`src/rtl/udp_pkg.sv`:
```
// Shared types and constants for the IPv4/UDP payload extractor.
package udp_pkg;

  typedef enum logic [2:0] {
    IDLE,
    IP_HDR,
    UDP_HDR,
    PAYLOAD,
    DROP
  } state_t;

  typedef enum logic [2:0] {
    TRUNC    = 3'd0,
    ABORT    = 3'd1,
    BAD_VER  = 3'd2,
    FRAG     = 3'd3,
    NOT_UDP  = 3'd4,
    BAD_CSUM = 3'd5,
    BAD_LEN  = 3'd6,
    PORT     = 3'd7
  } drop_code_t;

  localparam logic [7:0]  IPPROTO_UDP = 8'h11;
  localparam logic [3:0]  IPV4_VER    = 4'h4;
  localparam logic [15:0] UDP_HDR_LEN = 16'd8;

endpackage

```
`src/rtl/ip_csum_acc.sv`:
```
// Byte-serial ones-complement accumulator; even bytes are the high half of a word.
module ip_csum_acc (
  input  logic        main_clk,
  input  logic        main_rst,
  input  logic        clr,
  input  logic        en,
  input  logic [7:0]  data,
  input  logic        odd,
  output logic [15:0] sum,
  output logic [15:0] sum_next
);

  logic [15:0] base;
  logic [15:0] word;
  logic [16:0] raw;

  // A clear coinciding with an enable starts a new sum from this byte.
  assign base     = clr ? 16'h0000 : sum;
  assign word     = odd ? {8'h00, data} : {data, 8'h00};
  assign raw      = {1'b0, base} + {1'b0, word};
  assign sum_next = raw[15:0] + {15'd0, raw[16]};

  always_ff @(posedge main_clk) begin
    if (main_rst)  sum <= 16'h0000;
    else if (en)   sum <= sum_next;
    else if (clr)  sum <= 16'h0000;
  end

endmodule

```
`src/rtl/udp_payload_extract.sv`:
```
// Parses IPv4 + UDP headers from a byte stream and emits the UDP payload.
module udp_payload_extract
  import udp_pkg::*;
#(
  parameter logic        FILTER_EN = 1'b0,
  parameter logic [15:0] DST_PORT  = 16'd5000
) (
  input  logic        main_clk,
  input  logic        main_rst,
  input  logic [7:0]  ip_byte,
  input  logic        ip_valid,
  input  logic        ip_sof,
  input  logic        ip_eof,
  output logic [15:0] udp_src_port,
  output logic [15:0] udp_dst_port,
  output logic [15:0] udp_len,
  output logic        hdr_valid,
  output logic [7:0]  payload_byte,
  output logic        payload_valid,
  output logic        payload_last,
  output logic        payload_err,
  output logic        pkt_drop,
  output logic [2:0]  drop_code
);

  state_t      state;
  logic [5:0]  hdr_cnt;
  logic [5:0]  hdr_bytes;
  logic [2:0]  udp_cnt;
  logic [15:0] src_sh, dst_sh, len_sh;
  logic [15:0] remaining;

  logic        csum_clr, csum_en, csum_odd;
  logic [15:0] unused_csum_sum;
  logic [15:0] csum_next;

  logic        ver_bad;
  logic        ip_last;
  logic        ip_fail;
  drop_code_t  ip_code;
  logic        udp_fail;
  drop_code_t  udp_code;

  assign csum_clr = ip_valid & ip_sof;
  assign csum_en  = ip_valid & (ip_sof | (state == IP_HDR));
  assign csum_odd = ip_sof ? 1'b0 : hdr_cnt[0];

  ip_csum_acc u_csum (
    .main_clk (main_clk),
    .main_rst (main_rst),
    .clr      (csum_clr),
    .en       (csum_en),
    .data     (ip_byte),
    .odd      (csum_odd),
    .sum      (unused_csum_sum),
    .sum_next (csum_next)
  );

  assign ver_bad = (ip_byte[7:4] != IPV4_VER) || (ip_byte[3:0] < 4'd5);
  assign ip_last = (hdr_cnt == hdr_bytes - 6'd1);

  // NOTE: every output of this block gets a default first so no latch is inferred.
  always_comb begin
    ip_fail = 1'b0;
    ip_code = TRUNC;
    if (hdr_cnt == 6'd6 && (ip_byte[5] || ip_byte[4:0] != 5'd0)) begin
      ip_fail = 1'b1;
      ip_code = FRAG;
    end else if (hdr_cnt == 6'd7 && ip_byte != 8'h00) begin
      ip_fail = 1'b1;
      ip_code = FRAG;
    end else if (hdr_cnt == 6'd9 && ip_byte != IPPROTO_UDP) begin
      ip_fail = 1'b1;
      ip_code = NOT_UDP;
    end else if (ip_last && csum_next != 16'hFFFF) begin
      ip_fail = 1'b1;
      ip_code = BAD_CSUM;
    end else if (ip_eof) begin
      ip_fail = 1'b1;
      ip_code = TRUNC;
    end
  end

  // Length and port are fully assembled by the time udp_cnt reaches 7.
  always_comb begin
    udp_fail = 1'b0;
    udp_code = TRUNC;
    if (udp_cnt != 3'd7) begin
      udp_fail = ip_eof;
    end else if (len_sh < UDP_HDR_LEN) begin
      udp_fail = 1'b1;
      udp_code = BAD_LEN;
    end else if (FILTER_EN && dst_sh != DST_PORT) begin
      udp_fail = 1'b1;
      udp_code = PORT;
    end else if (ip_eof && len_sh != UDP_HDR_LEN) begin
      udp_fail = 1'b1;
    end
  end

  // NOTE: sequential state uses non-blocking assignments so all branches see pre-edge values.
  always_ff @(posedge main_clk) begin
    if (main_rst) begin
      state         <= IDLE;
      hdr_cnt       <= '0;
      hdr_bytes     <= '0;
      udp_cnt       <= '0;
      src_sh        <= '0;
      dst_sh        <= '0;
      len_sh        <= '0;
      remaining     <= '0;
      udp_src_port  <= '0;
      udp_dst_port  <= '0;
      udp_len       <= '0;
      hdr_valid     <= 1'b0;
      payload_byte  <= '0;
      payload_valid <= 1'b0;
      payload_last  <= 1'b0;
      payload_err   <= 1'b0;
      pkt_drop      <= 1'b0;
      drop_code     <= '0;
    end else begin
      hdr_valid     <= 1'b0;
      payload_valid <= 1'b0;
      payload_last  <= 1'b0;
      payload_err   <= 1'b0;
      pkt_drop      <= 1'b0;
      if (ip_valid) begin
        if (ip_sof) begin
          hdr_cnt   <= 6'd1;
          udp_cnt   <= 3'd0;
          hdr_bytes <= {ip_byte[3:0], 2'b00};
          if (ip_eof) begin
            pkt_drop  <= 1'b1;
            drop_code <= TRUNC;
            state     <= IDLE;
          end else if (state == IP_HDR || state == UDP_HDR || state == PAYLOAD) begin
            // The old packet's abort takes the single drop pulse.
            pkt_drop  <= 1'b1;
            drop_code <= ABORT;
            state     <= ver_bad ? DROP : IP_HDR;
          end else if (ver_bad) begin
            pkt_drop  <= 1'b1;
            drop_code <= BAD_VER;
            state     <= DROP;
          end else begin
            state <= IP_HDR;
          end
        end else begin
          case (state)
            IP_HDR: begin
              hdr_cnt <= hdr_cnt + 6'd1;
              if (ip_fail) begin
                pkt_drop  <= 1'b1;
                drop_code <= ip_code;
                state     <= ip_eof ? IDLE : DROP;
              end else if (ip_last) begin
                udp_cnt <= 3'd0;
                state   <= UDP_HDR;
              end
            end
            UDP_HDR: begin
              udp_cnt <= udp_cnt + 3'd1;
              case (udp_cnt)
                3'd0:    src_sh[15:8] <= ip_byte;
                3'd1:    src_sh[7:0]  <= ip_byte;
                3'd2:    dst_sh[15:8] <= ip_byte;
                3'd3:    dst_sh[7:0]  <= ip_byte;
                3'd4:    len_sh[15:8] <= ip_byte;
                3'd5:    len_sh[7:0]  <= ip_byte;
                default: ;
              endcase
              if (udp_fail) begin
                pkt_drop  <= 1'b1;
                drop_code <= udp_code;
                state     <= ip_eof ? IDLE : DROP;
              end else if (udp_cnt == 3'd7) begin
                hdr_valid    <= 1'b1;
                udp_src_port <= src_sh;
                udp_dst_port <= dst_sh;
                udp_len      <= len_sh;
                remaining    <= len_sh - UDP_HDR_LEN;
                state        <= (len_sh == UDP_HDR_LEN) ? IDLE : PAYLOAD;
              end
            end
            PAYLOAD: begin
              payload_valid <= 1'b1;
              payload_byte  <= ip_byte;
              remaining     <= remaining - 16'd1;
              if (remaining == 16'd1) begin
                payload_last <= 1'b1;
                state        <= IDLE;
              end else if (ip_eof) begin
                payload_last <= 1'b1;
                payload_err  <= 1'b1;
                state        <= IDLE;
              end
            end
            DROP: begin
              if (ip_eof) state <= IDLE;
            end
            default: ;
          endcase
        end
      end
    end
  end

endmodule

```
`config.mk`:
```
export PLATFORM = ihp-sg13g2
export DESIGN_NAME = udp_payload_extract
export DESIGN_NICKNAME = d
export VERILOG_FILES = /design/src/rtl/udp_pkg.sv /design/src/rtl/ip_csum_acc.sv /design/src/rtl/udp_payload_extract.sv
export SDC_FILE = /design/constraint.sdc
export NUM_CORES = 1
export LEC_CHECK = 0
export BUFFER_PORTS_ARGS = -buffer_cell sg13g2_buf_2
export CAP_MARGIN = 25
export CORE_MARGIN = 17
export CORE_UTILIZATION = 55
export CTS_CLUSTER_SIZE = 6
export DETAILED_ROUTE_END_ITERATION = 10
export PLACE_DENSITY = 0.75
export SLEW_MARGIN = 20
export SYNTH_ARGS = -nofsm -noshare
export SYNTH_HDL_FRONTEND = slang
export SYNTH_SLANG_ARGS = --single-unit
```
`constraint.sdc`:
```
create_clock -name main_clk -period 5.3 [get_ports main_clk]
set_input_delay 0.265 -clock main_clk [delete_from_list [all_inputs] [get_ports main_clk]]
set_output_delay 0.265 -clock main_clk [all_outputs]
set_load 0.005 [all_outputs]
```
==> results of run 1 <==
## placed cells by master (no fill, tap or decap), types with 15 or more instances in the layout
cell type,synthesis,layout
nand2_1,283,283
a21oi_1,171,171
dfrbpq_1,160,160
tiehi,1,160
buf_1,84,95
nor2_1,81,81
buf_2,15,76
o21ai_1,71,71
nand3_1,40,40
nor3_1,38,38
a22oi_1,34,34
nor2b_1,33,33
buf_8,9,33
and2_1,32,32
inv_1,29,29
xnor2_1,29,29
nand2b_1,22,22
a221oi_1,17,17
a21o_1,17,17
xor2_1,17,17
buf_16,1,16
nor4_1,15,15
## stage by stage
step | instances | setup slack, ns | hold WS [ns] | util (%) | cell area [sq um]
CTS | 1542 | 2.54 | 0.0754 | 65.5 | 21000
floorplan | 1435 | 3.12 | 0.272 | - | 19200
detailed placement | 1493 | 2.48 | 0.285 | 60.8 | 19500
global route | 1542 | 2.24 | 0.0838 | 65.5 | 21000
finish | 1542 | 2.49 | 0.0902 | 65.5 | 21000
global placement | 1493 | 2.58 | 0.285 | 60.8 | 19500
## tightest hold or removal path: stages
cell	delay, ns
buf_2	0.07
nand2_1	0.03
a21oi_1	0.05
## power breakdown
| group | switching, mW | internal (mW) |
|---|---|---|
| registers | 0.0132 | 1.66 |
| clock network | 0.404 | 0.895 |
| logic | 0.145 | 0.0698 |
| total | 0.562 | 2.62 |
## cell families (layout without fill, tap and decap cells)
kind of cell | count (synthesis) | in the layout | share of synthesized area, %
other | 1 | 160 | 0.0403
flip-flops | 160 | 160 | 43.5
XOR/XNOR | 46 | 46 | 3.71
AO/OA/AOI/OAI | 312 | 312 | 17.0
AND/OR/NAND/NOR | 606 | 606 | 28.1
multiplexers | 9 | 9 | 0.917
buffers and inverters | 142 | 249 | 6.77
## worst max path at each step
stage / start / end / cells after the start / slack [ns]
final: hdr_cnt[0] / drop_code[2] / 13 / 2.49
after global routing: hdr_cnt[0] / drop_code[2] / 13 / 2.24
after floorplan: ip_sof / udp_cnt[1] / 15 / 3.12
after detailed placement: ip_byte[2] / drop_code[2] / 15 / 2.48
after global placement: ip_byte[2] / drop_code[2] / 15 / 2.58
after CTS: hdr_cnt[0] / drop_code[2] / 13 / 2.54
## state kept, by name (all words and copies together) (netlist names)
signal / flops
len_sh: 16
payload_err: 1
payload_byte: 8
dst_sh: 16
payload_valid: 1
pkt_drop: 1
hdr_valid: 1
src_sh: 16
udp_src_port: 16
payload_last: 1
hdr_bytes: 4
udp_cnt: 3
udp_len: 16
state: 3
hdr_cnt: 6
drop_code: 3
u_csum.sum: 16
remaining: 16
udp_dst_port: 16
## cell type report
| type | instances | area, sq um |
|---|---|---|
| inverters | 29 | 158 |
| clock buffers | 49 | 1500 |
| tie cells | 160 | 1160 |
| flip-flops and latches | 160 | 7840 |
| repair buffers | 171 | 1380 |
| fillers | 1690 | 11100 |
| multi-input cells | 973 | 8950 |
## routing by layer
layer	vias up	track usage, %	share of wire, %
Metal5	-	0	0.043
Metal4	5	0.115	6.0
Metal3	374	16.5	42
Metal2	4246	27.8	52
Metal1	4816	-	-
==> impl_metrics.toml, run 1 <==
[synthesis]
synth_top_flop_cell = "dfrbpq_1"
avgSynthCellArea_sq_um = 14.1
ys_warn_count = 1
synth.largest_area_cell = "dfrbpq_1"
ys_ff_latch = 160
synth_top_area_share_pct = 43.5
synth_commonest_cells = "nand2_1 (283), a21oi_1 (171), dfrbpq_1 (160)"
synth_cells = 1276
synth_seq_area_share_pct = 43.5
synth_most_common_cell = "nand2_1"
synth_cell_type_count = 40
synthTopCellsByArea = "dfrbpq_1 (44%), nand2_1 (11%), a21oi_1 (8.6%)"
synth_area_sq_um = 18000

[clock_tree]
htree_levels = 5
cts_root_buf = "buf_8"
post_cts_resize_count = 0
cts_tree = "done"
postCtsSetupBuffers = 0
cts_buffers = 49
clkTransAtPathRegs_ns = 0.03
clock_path_buffers = 3
hold_buffers = 0
clock_latency_ns = 0.38
numClockSinks = 160

[pwr]
irDropWorstVdd_v = 0.00519
power_mw = 3.19
cellPowerDensity_nw_per_um2 = 152
total_leakage_power_nw = 789

[placement]
place_congestion = 0.509
hpwl_um = 28500
io_buffers = 76

[route]
wl_per_cell_um = 24.3
drt_iter0_drc = 528
wirelength_um = 37500
drtAntennaViolNets = 0
routed_via_density = 6.12
drc_errors = 0
vias = 9441
first_pass_iters = 5
wl_metal3_um = 15700
metal2_length_um = 19600
metal4_length_um = 2240

[timing]
worst_pin_slew_ns = 0.401
grt_setup_unrepaired = "false"
timing.final.crit_share_pct = 53.0
max_freq_mhz = 356
setup_viol = 0
relSlewSlack_pct = 84.0
drv_slew = 0
fin_skew_ns = 0.0260
hold_viol = 0
fanout_violations = 1
fin_setup_tns_ns = 0
finalCriticalPeriod_ns = 2.81

[setup_path]
ff2ff_setup_slack_ns = 2.49
crit_arrival_ns = 3.04
r2r-end = "drop_code[2]"
crit_family = "compound AO/OA/AOI/OAI gates"
slowest_stage = "mux2_1"
critPathCaptureType = "register"
worstPathCellList = "buf_1, nand2b_2, buf_1, a22oi_1, a22oi_1, and2_1, a221oi_1, mux2_1, nor3_1, and4_1, a21oi_1, a221oi_1, a21oi_1"
r2r-start = "hdr_cnt[0]"
critPathMaxFanout = 8
reg2reg_depth = 13
startpoint_type = "register"
timing.critical_path.buf_inv = 2
critPathRequiredTime_ns = 5.53
slowest_delay_ns = 0.27
path_class = "register to register"

[run_status]
status = "finished, violations left"
violations = "fanout limit"

[die]
tap-cell-count = 0
core-area_sq_um = 32100
die_w_um = 215
die_area_sq_um = 46200
num_rows = 47
die_h_um = 215
floorplan.initialDensity_pct = 56.2
ios = 77

[cells_and_area]
drive_above_1_share_pct = 8.95
diodes = 0
syn_to_final_growth_pct = 16.5
nNetsFinal = 1557

[grt]
grt_max_degree = 17
grt_usage_pct = 10.8
antenna_found_initial = 0
grt_overflow = 0
grt_pass1_vias = 9273
grt_pass1_wl_um = 59400

[job]
maxCapViolCount = 0

[worst_hold_path]
holdPathStages = 3
hold_start = "ip_byte[3]"
holdPathEnd = "hdr_bytes[5]"
worstHoldPathType = "primary input to register"
Power figures use the tool's default switching activity.
==> run 2: changes to the inputs <==
clock period = 2.8 ns   (was 5.3 ns; I/O delays follow)
==> run 2 against run 1 <==
Compared with the run above:
- via count decreased by 0.53%
- critical path depth decreased by 1
- non-clock buffer count increased by 14
- clock-buffer cell count unchanged
- die area unchanged
- global-route usage decreased by 0.16 points
- final area increased by 0.67%
- the run still ends with fanout limit unresolved
- worst setup slack got worse by 2.3 ns
- final cell count increased by 0.91%
- maximum frequency increased by 8.2%
- flip-flop and latch count unchanged
==> impl_metrics.toml, run 2 (same netlist as run 1, synthesis figures left out) <==
[run_status]
status = "finished, violations left"
violations = "fanout limit"

[route]
metal2_length_um = 19800
drtAntennaViolNets = 0
drc_errors = 0
drt_iter0_drc = 470
wirelength_um = 36900
first_pass_iters = 5
metal4_length_um = 1370
wl_metal3_um = 15600
vias = 9391
wl_per_cell_um = 23.7
routed_via_density = 6.04

[die]
die_h_um = 215
core-area_sq_um = 32100
ios = 77
floorplan.initialDensity_pct = 56.2
die_area_sq_um = 46200
num_rows = 47
die_w_um = 215
tap-cell-count = 0

[clock_tree]
post_cts_resize_count = 0
postCtsSetupBuffers = 0
htree_levels = 5
clock_latency_ns = 0.39
clkTransAtPathRegs_ns = 0.03
cts_buffers = 49
numClockSinks = 160
hold_buffers = 3
cts_tree = "done"
cts_root_buf = "buf_8"
clock_path_buffers = 3

[placement]
place_area_sq_um = 19600
io_buffers = 76
hpwl_um = 28900
place_congestion = 0.503

[timing]
hold_viol = 0
worst_pin_slew_ns = 0.407
max_freq_mhz = 385
drv_slew = 0
setup_viol = 0
finalCriticalPeriod_ns = 2.60
fanout_violations = 1
grt_setup_unrepaired = "false"
relSlewSlack_pct = 83.7
timing.final.crit_share_pct = 92.8
fin_setup_tns_ns = 0
fin_skew_ns = 0.0208

[worst_hold_path]
holdPathEnd = "hdr_bytes[4]"
hold_start = "ip_byte[2]"
holdPathStages = 3
worstHoldPathType = "primary input to register"

[setup_path]
critPathCaptureType = "register"
r2r-start = "hdr_cnt[0]"
path_class = "register to register"
ff2ff_setup_slack_ns = 0.20
crit_arrival_ns = 2.84
critPathMaxFanout = 8
cp-startpoint = "hdr_cnt[0]"
reg2reg_depth = 12
r2r-end = "drop_code[2]"
critPathRequiredTime_ns = 3.04
startpoint_type = "register"

[cells_and_area]
layout_commonest_cell = "nand2_1"
nFillCells = 1699
fin_util_pct = 65.9
drive_above_1_share_pct = 9.25
multi_input_area_sq_um = 8950
diodes = 0
fin_area_sq_um = 21100
layout_common_cells = "nand2_1 (283), a21oi_1 (171), dfrbpq_1 (160), tiehi (160), buf_1 (100)"
nNetsFinal = 1571
ff_latch_area_sq_um = 7840
syn_to_final_growth_pct = 17.3

[grt]
grt_pass1_wl_um = 58500
grt_overflow = 0
grt_usage_pct = 10.6
grt_pass1_vias = 9410
grt_max_degree = 17
antenna_found_initial = 0

[pwr]
cellPowerDensity_nw_per_um2 = 285
irDropWorstVdd_v = 0.0100
total_leakage_power_nw = 774

[job]
maxCapViolCount = 0
run 2: critical path: stages, from the launching register on:
cell      delay [ns]
dfrbpq_1        0.27
nand2b_2        0.18
buf_2           0.16
a22oi_1         0.14
a22oi_1         0.18
a21o_1          0.14
a221oi_1        0.31
mux2_1          0.28
nor3_1          0.14
and4_1          0.28
a21oi_1         0.14
a221oi_1        0.15
a21oi_1         0.09
run 2: how the worst max path moves through the flow:
| stage | slack, ns | depth (start not counted) | end |
|---|---|---|---|
| 5_1_grt | 0.06 | 12 | drop_code[2] |
| 3_3_place_gp | 0.39 | 12 | drop_code[2] |
| 3_5_place_dp | 0.27 | 12 | drop_code[2] |
| 2_1_floorplan | 0.75 | 15 | udp_cnt[1] |
| 6_report | 0.20 | 12 | drop_code[2] |
| 4_1_cts | 0.26 | 12 | drop_code[2] |
run 2: where the power goes:
part	switching [mW]	internal, mW
logic	0.272	0.137
clock network	0.762	1.69
registers	0.0229	3.14
total	1.06	4.97
run 2: metrics by stage:
| stage | power, mW | hold WS, ns | worst slack, ns | std cells |
|---|---|---|---|---|
| finish | 6.03 | 0.0337 | 0.202 | 1556 |
| global route | 6.20 | 0.0447 | 0.0613 | 1556 |
| CTS | 6.05 | 0.0124 | 0.255 | 1556 |
| detailed placement | 3.58 | 0.290 | 0.273 | 1504 |
| global placement | 3.58 | 0.286 | 0.388 | 1504 |
| floorplan | 3.50 | 0.272 | 0.749 | 1435 |
run 2: final cells by class:
| cell class | count | share of cell area, % |
|---|---|---|
| inverter | 29 | 0.747 |
| multi-input combinational | 973 | 42.4 |
| sequential | 160 | 37.1 |
| tie | 160 | 5.50 |
| clock buffer | 49 | 7.12 |
| timing repair buffer | 185 | 7.19 |
run 2: routing by layer:
| metal | global-route usage, % | part of all wire (%) |
|---|---|---|
| Metal2 | 27.0 | 54 |
| Metal3 | 16.6 | 42 |
| Metal4 | 0.0573 | 3.7 |
| Metal5 | 0 | 0.23 |
==> run 3: changes to the inputs <==
CELL_PAD_IN_SITES_DETAIL_PLACEMENT = 1   (was not set)
CELL_PAD_IN_SITES_GLOBAL_PLACEMENT = 2   (was not set)
CORE_UTILIZATION = 39   (was 55)
PLACE_DENSITY = not set   (was 0.75)
PLACE_DENSITY_LB_ADDON = 0.1   (was not set)
==> run 3 against run 2 <==
Compared with the run above:
- the run still ends with fanout limit unresolved
- flip-flop and latch count unchanged
- clock skew decreased by 0.0015 ns
- routed wire length increased by 17%
- global-route usage decreased by 1.3 points
- register-to-register slack got worse by 0.03 ns
- worst setup slack got worse by 0.028 ns
- maximum frequency decreased by 1.1%
- critical path depth unchanged
- critical endpoint is now u_csum.sum[13]
==> impl_metrics.toml, run 3 (same netlist as run 1, synthesis figures left out) <==
[run_status]
status = "finished, violations left"
violations = "fanout limit"

[timing]
finalCriticalPeriod_ns = 2.63
setup_viol = 0
worst_pin_slew_ns = 0.395
fin_setup_tns_ns = 0
fanout_violations = 1
max_freq_mhz = 381
fin_skew_ns = 0.0193
timing.final.crit_share_pct = 93.8
grt_setup_unrepaired = "false"
relSlewSlack_pct = 84.3
hold_viol = 0
drv_slew = 0

[route]
drc_errors = 0
wl_per_cell_um = 27.7
wl_metal3_um = 17900
wirelength_um = 43200
vias = 9210
drtAntennaViolNets = 0
first_pass_iters = 4
metal4_length_um = 509
metal2_length_um = 24700
dr.max_layer_used = "Metal5"
drt_iter0_drc = 359
routed_via_density = 5.91

[cells_and_area]
layout_common_cells = "nand2_1 (283), a21oi_1 (171), dfrbpq_1 (160), tiehi (160), buf_1 (101)"
ff_latch_area_sq_um = 7840
fin_area_sq_um = 21200
multi_input_area_sq_um = 8950
nNetsFinal = 1573
fin_util_pct = 46.6
syn_to_final_growth_pct = 17.5
diodes = 0
layout_commonest_cell = "nand2_1"
drive_above_1_share_pct = 9.37
nFillCells = 3270

[setup_path]
slowest_stage = "a22oi_1"
ff2ff_setup_slack_ns = 0.17
crit_arrival_ns = 2.88
worstPathCellList = "buf_1, mux2_2, nand3_1, a22oi_1, nand2_1, a221oi_1, a21o_1, nand4_1, nand3b_1, o21ai_1, nand3_1, a21oi_1"
r2r-start = "hdr_cnt[0]"
critPathMaxFanout = 8
critPathRequiredTime_ns = 3.05
critPathCaptureType = "register"
cp-startpoint = "hdr_cnt[0]"
path_common_cell = "nand3_1"
reg2reg_depth = 12
startpoint_type = "register"
path_class = "register to register"
slowest_delay_ns = 0.29

[die]
core-area_sq_um = 45400
num_rows = 56
ios = 77
tap-cell-count = 0
die_area_sq_um = 62000
die_w_um = 249
floorplan.initialDensity_pct = 39.7
die_h_um = 249

[clock_tree]
cts_tree = "done"
clkTransAtPathRegs_ns = 0.03
post_cts_resize_count = 0
postCtsSetupBuffers = 0
clock_path_buffers = 3
numClockSinks = 160
clock_latency_ns = 0.38
htree_levels = 5
cts_buffers = 49
cts_root_buf = "buf_8"
hold_buffers = 2

[placement]
place_area_sq_um = 19600
place_congestion = 0.456
hpwl_um = 33500
io_buffers = 76

[grt]
grt_overflow = 0
grt_pass1_vias = 9920
grt_max_degree = 17
antenna_found_initial = 0
grt_pass1_wl_um = 68000
grt_usage_pct = 9.31

[pwr]
irDropWorstVdd_v = 0.00842
cellPowerDensity_nw_per_um2 = 287
total_leakage_power_nw = 1460

[worst_hold_path]
worstHoldPathType = "primary input to register"
holdPathStages = 3
hold_start = "ip_byte[1]"

[job]
maxCapViolCount = 0
## run 3: cell type report
class | instances | area share, %
Timing Repair Buffer | 187 | 7.31
Sequential cell | 160 | 37.0
Multi-Input combinational cell | 973 | 42.3
Tie cell | 160 | 5.49
Inverter | 29 | 0.746
Clock buffer | 49 | 7.11
## run 3: metrics by stage
stage / hold slack [ns] / power (mW) / cells / setup WS (ns)
after floorplan: 0.272 / 3.50 / 1435 / 0.749
after global placement: 0.282 / 3.60 / 1507 / 0.279
after detailed placement: 0.284 / 3.61 / 1507 / 0.256
after CTS: 0.0200 / 6.12 / 1558 / 0.240
after global routing: 0.0348 / 6.29 / 1558 / 0.0263
final: 0.0294 / 6.08 / 1558 / 0.174
## run 3: final timing paths
kind,end
worst min register to register,udp_src_port[2]
worst max register to register,u_csum.sum[13]
worst max-delay path,u_csum.sum[13]
worst min-delay path,hdr_bytes[3]
## run 3: power by group
| group | switching, mW | internal, mW |
|---|---|---|
| registers | 0.0243 | 3.14 |
| logic | 0.284 | 0.138 |
| clock network | 0.800 | 1.69 |
| total | 1.11 | 4.97 |
## run 3: worst max-delay path: cells and delay by family (launching register included)
family / cells / cell delay, ns
and+or+nand+nor: 5 / 0.92
buffers and inverters: 1 / 0.17
AOI/OAI and AO/OA: 5 / 0.96
DFF: 1 / 0.23
muxes: 1 / 0.23
## run 3: per-layer routing
layer   global-route usage (%)  vias up
Metal1                       -     4856
Metal2                    24.0     4251
Metal3                    14.2      100
Metal4                       0        3
Metal5                       0        -
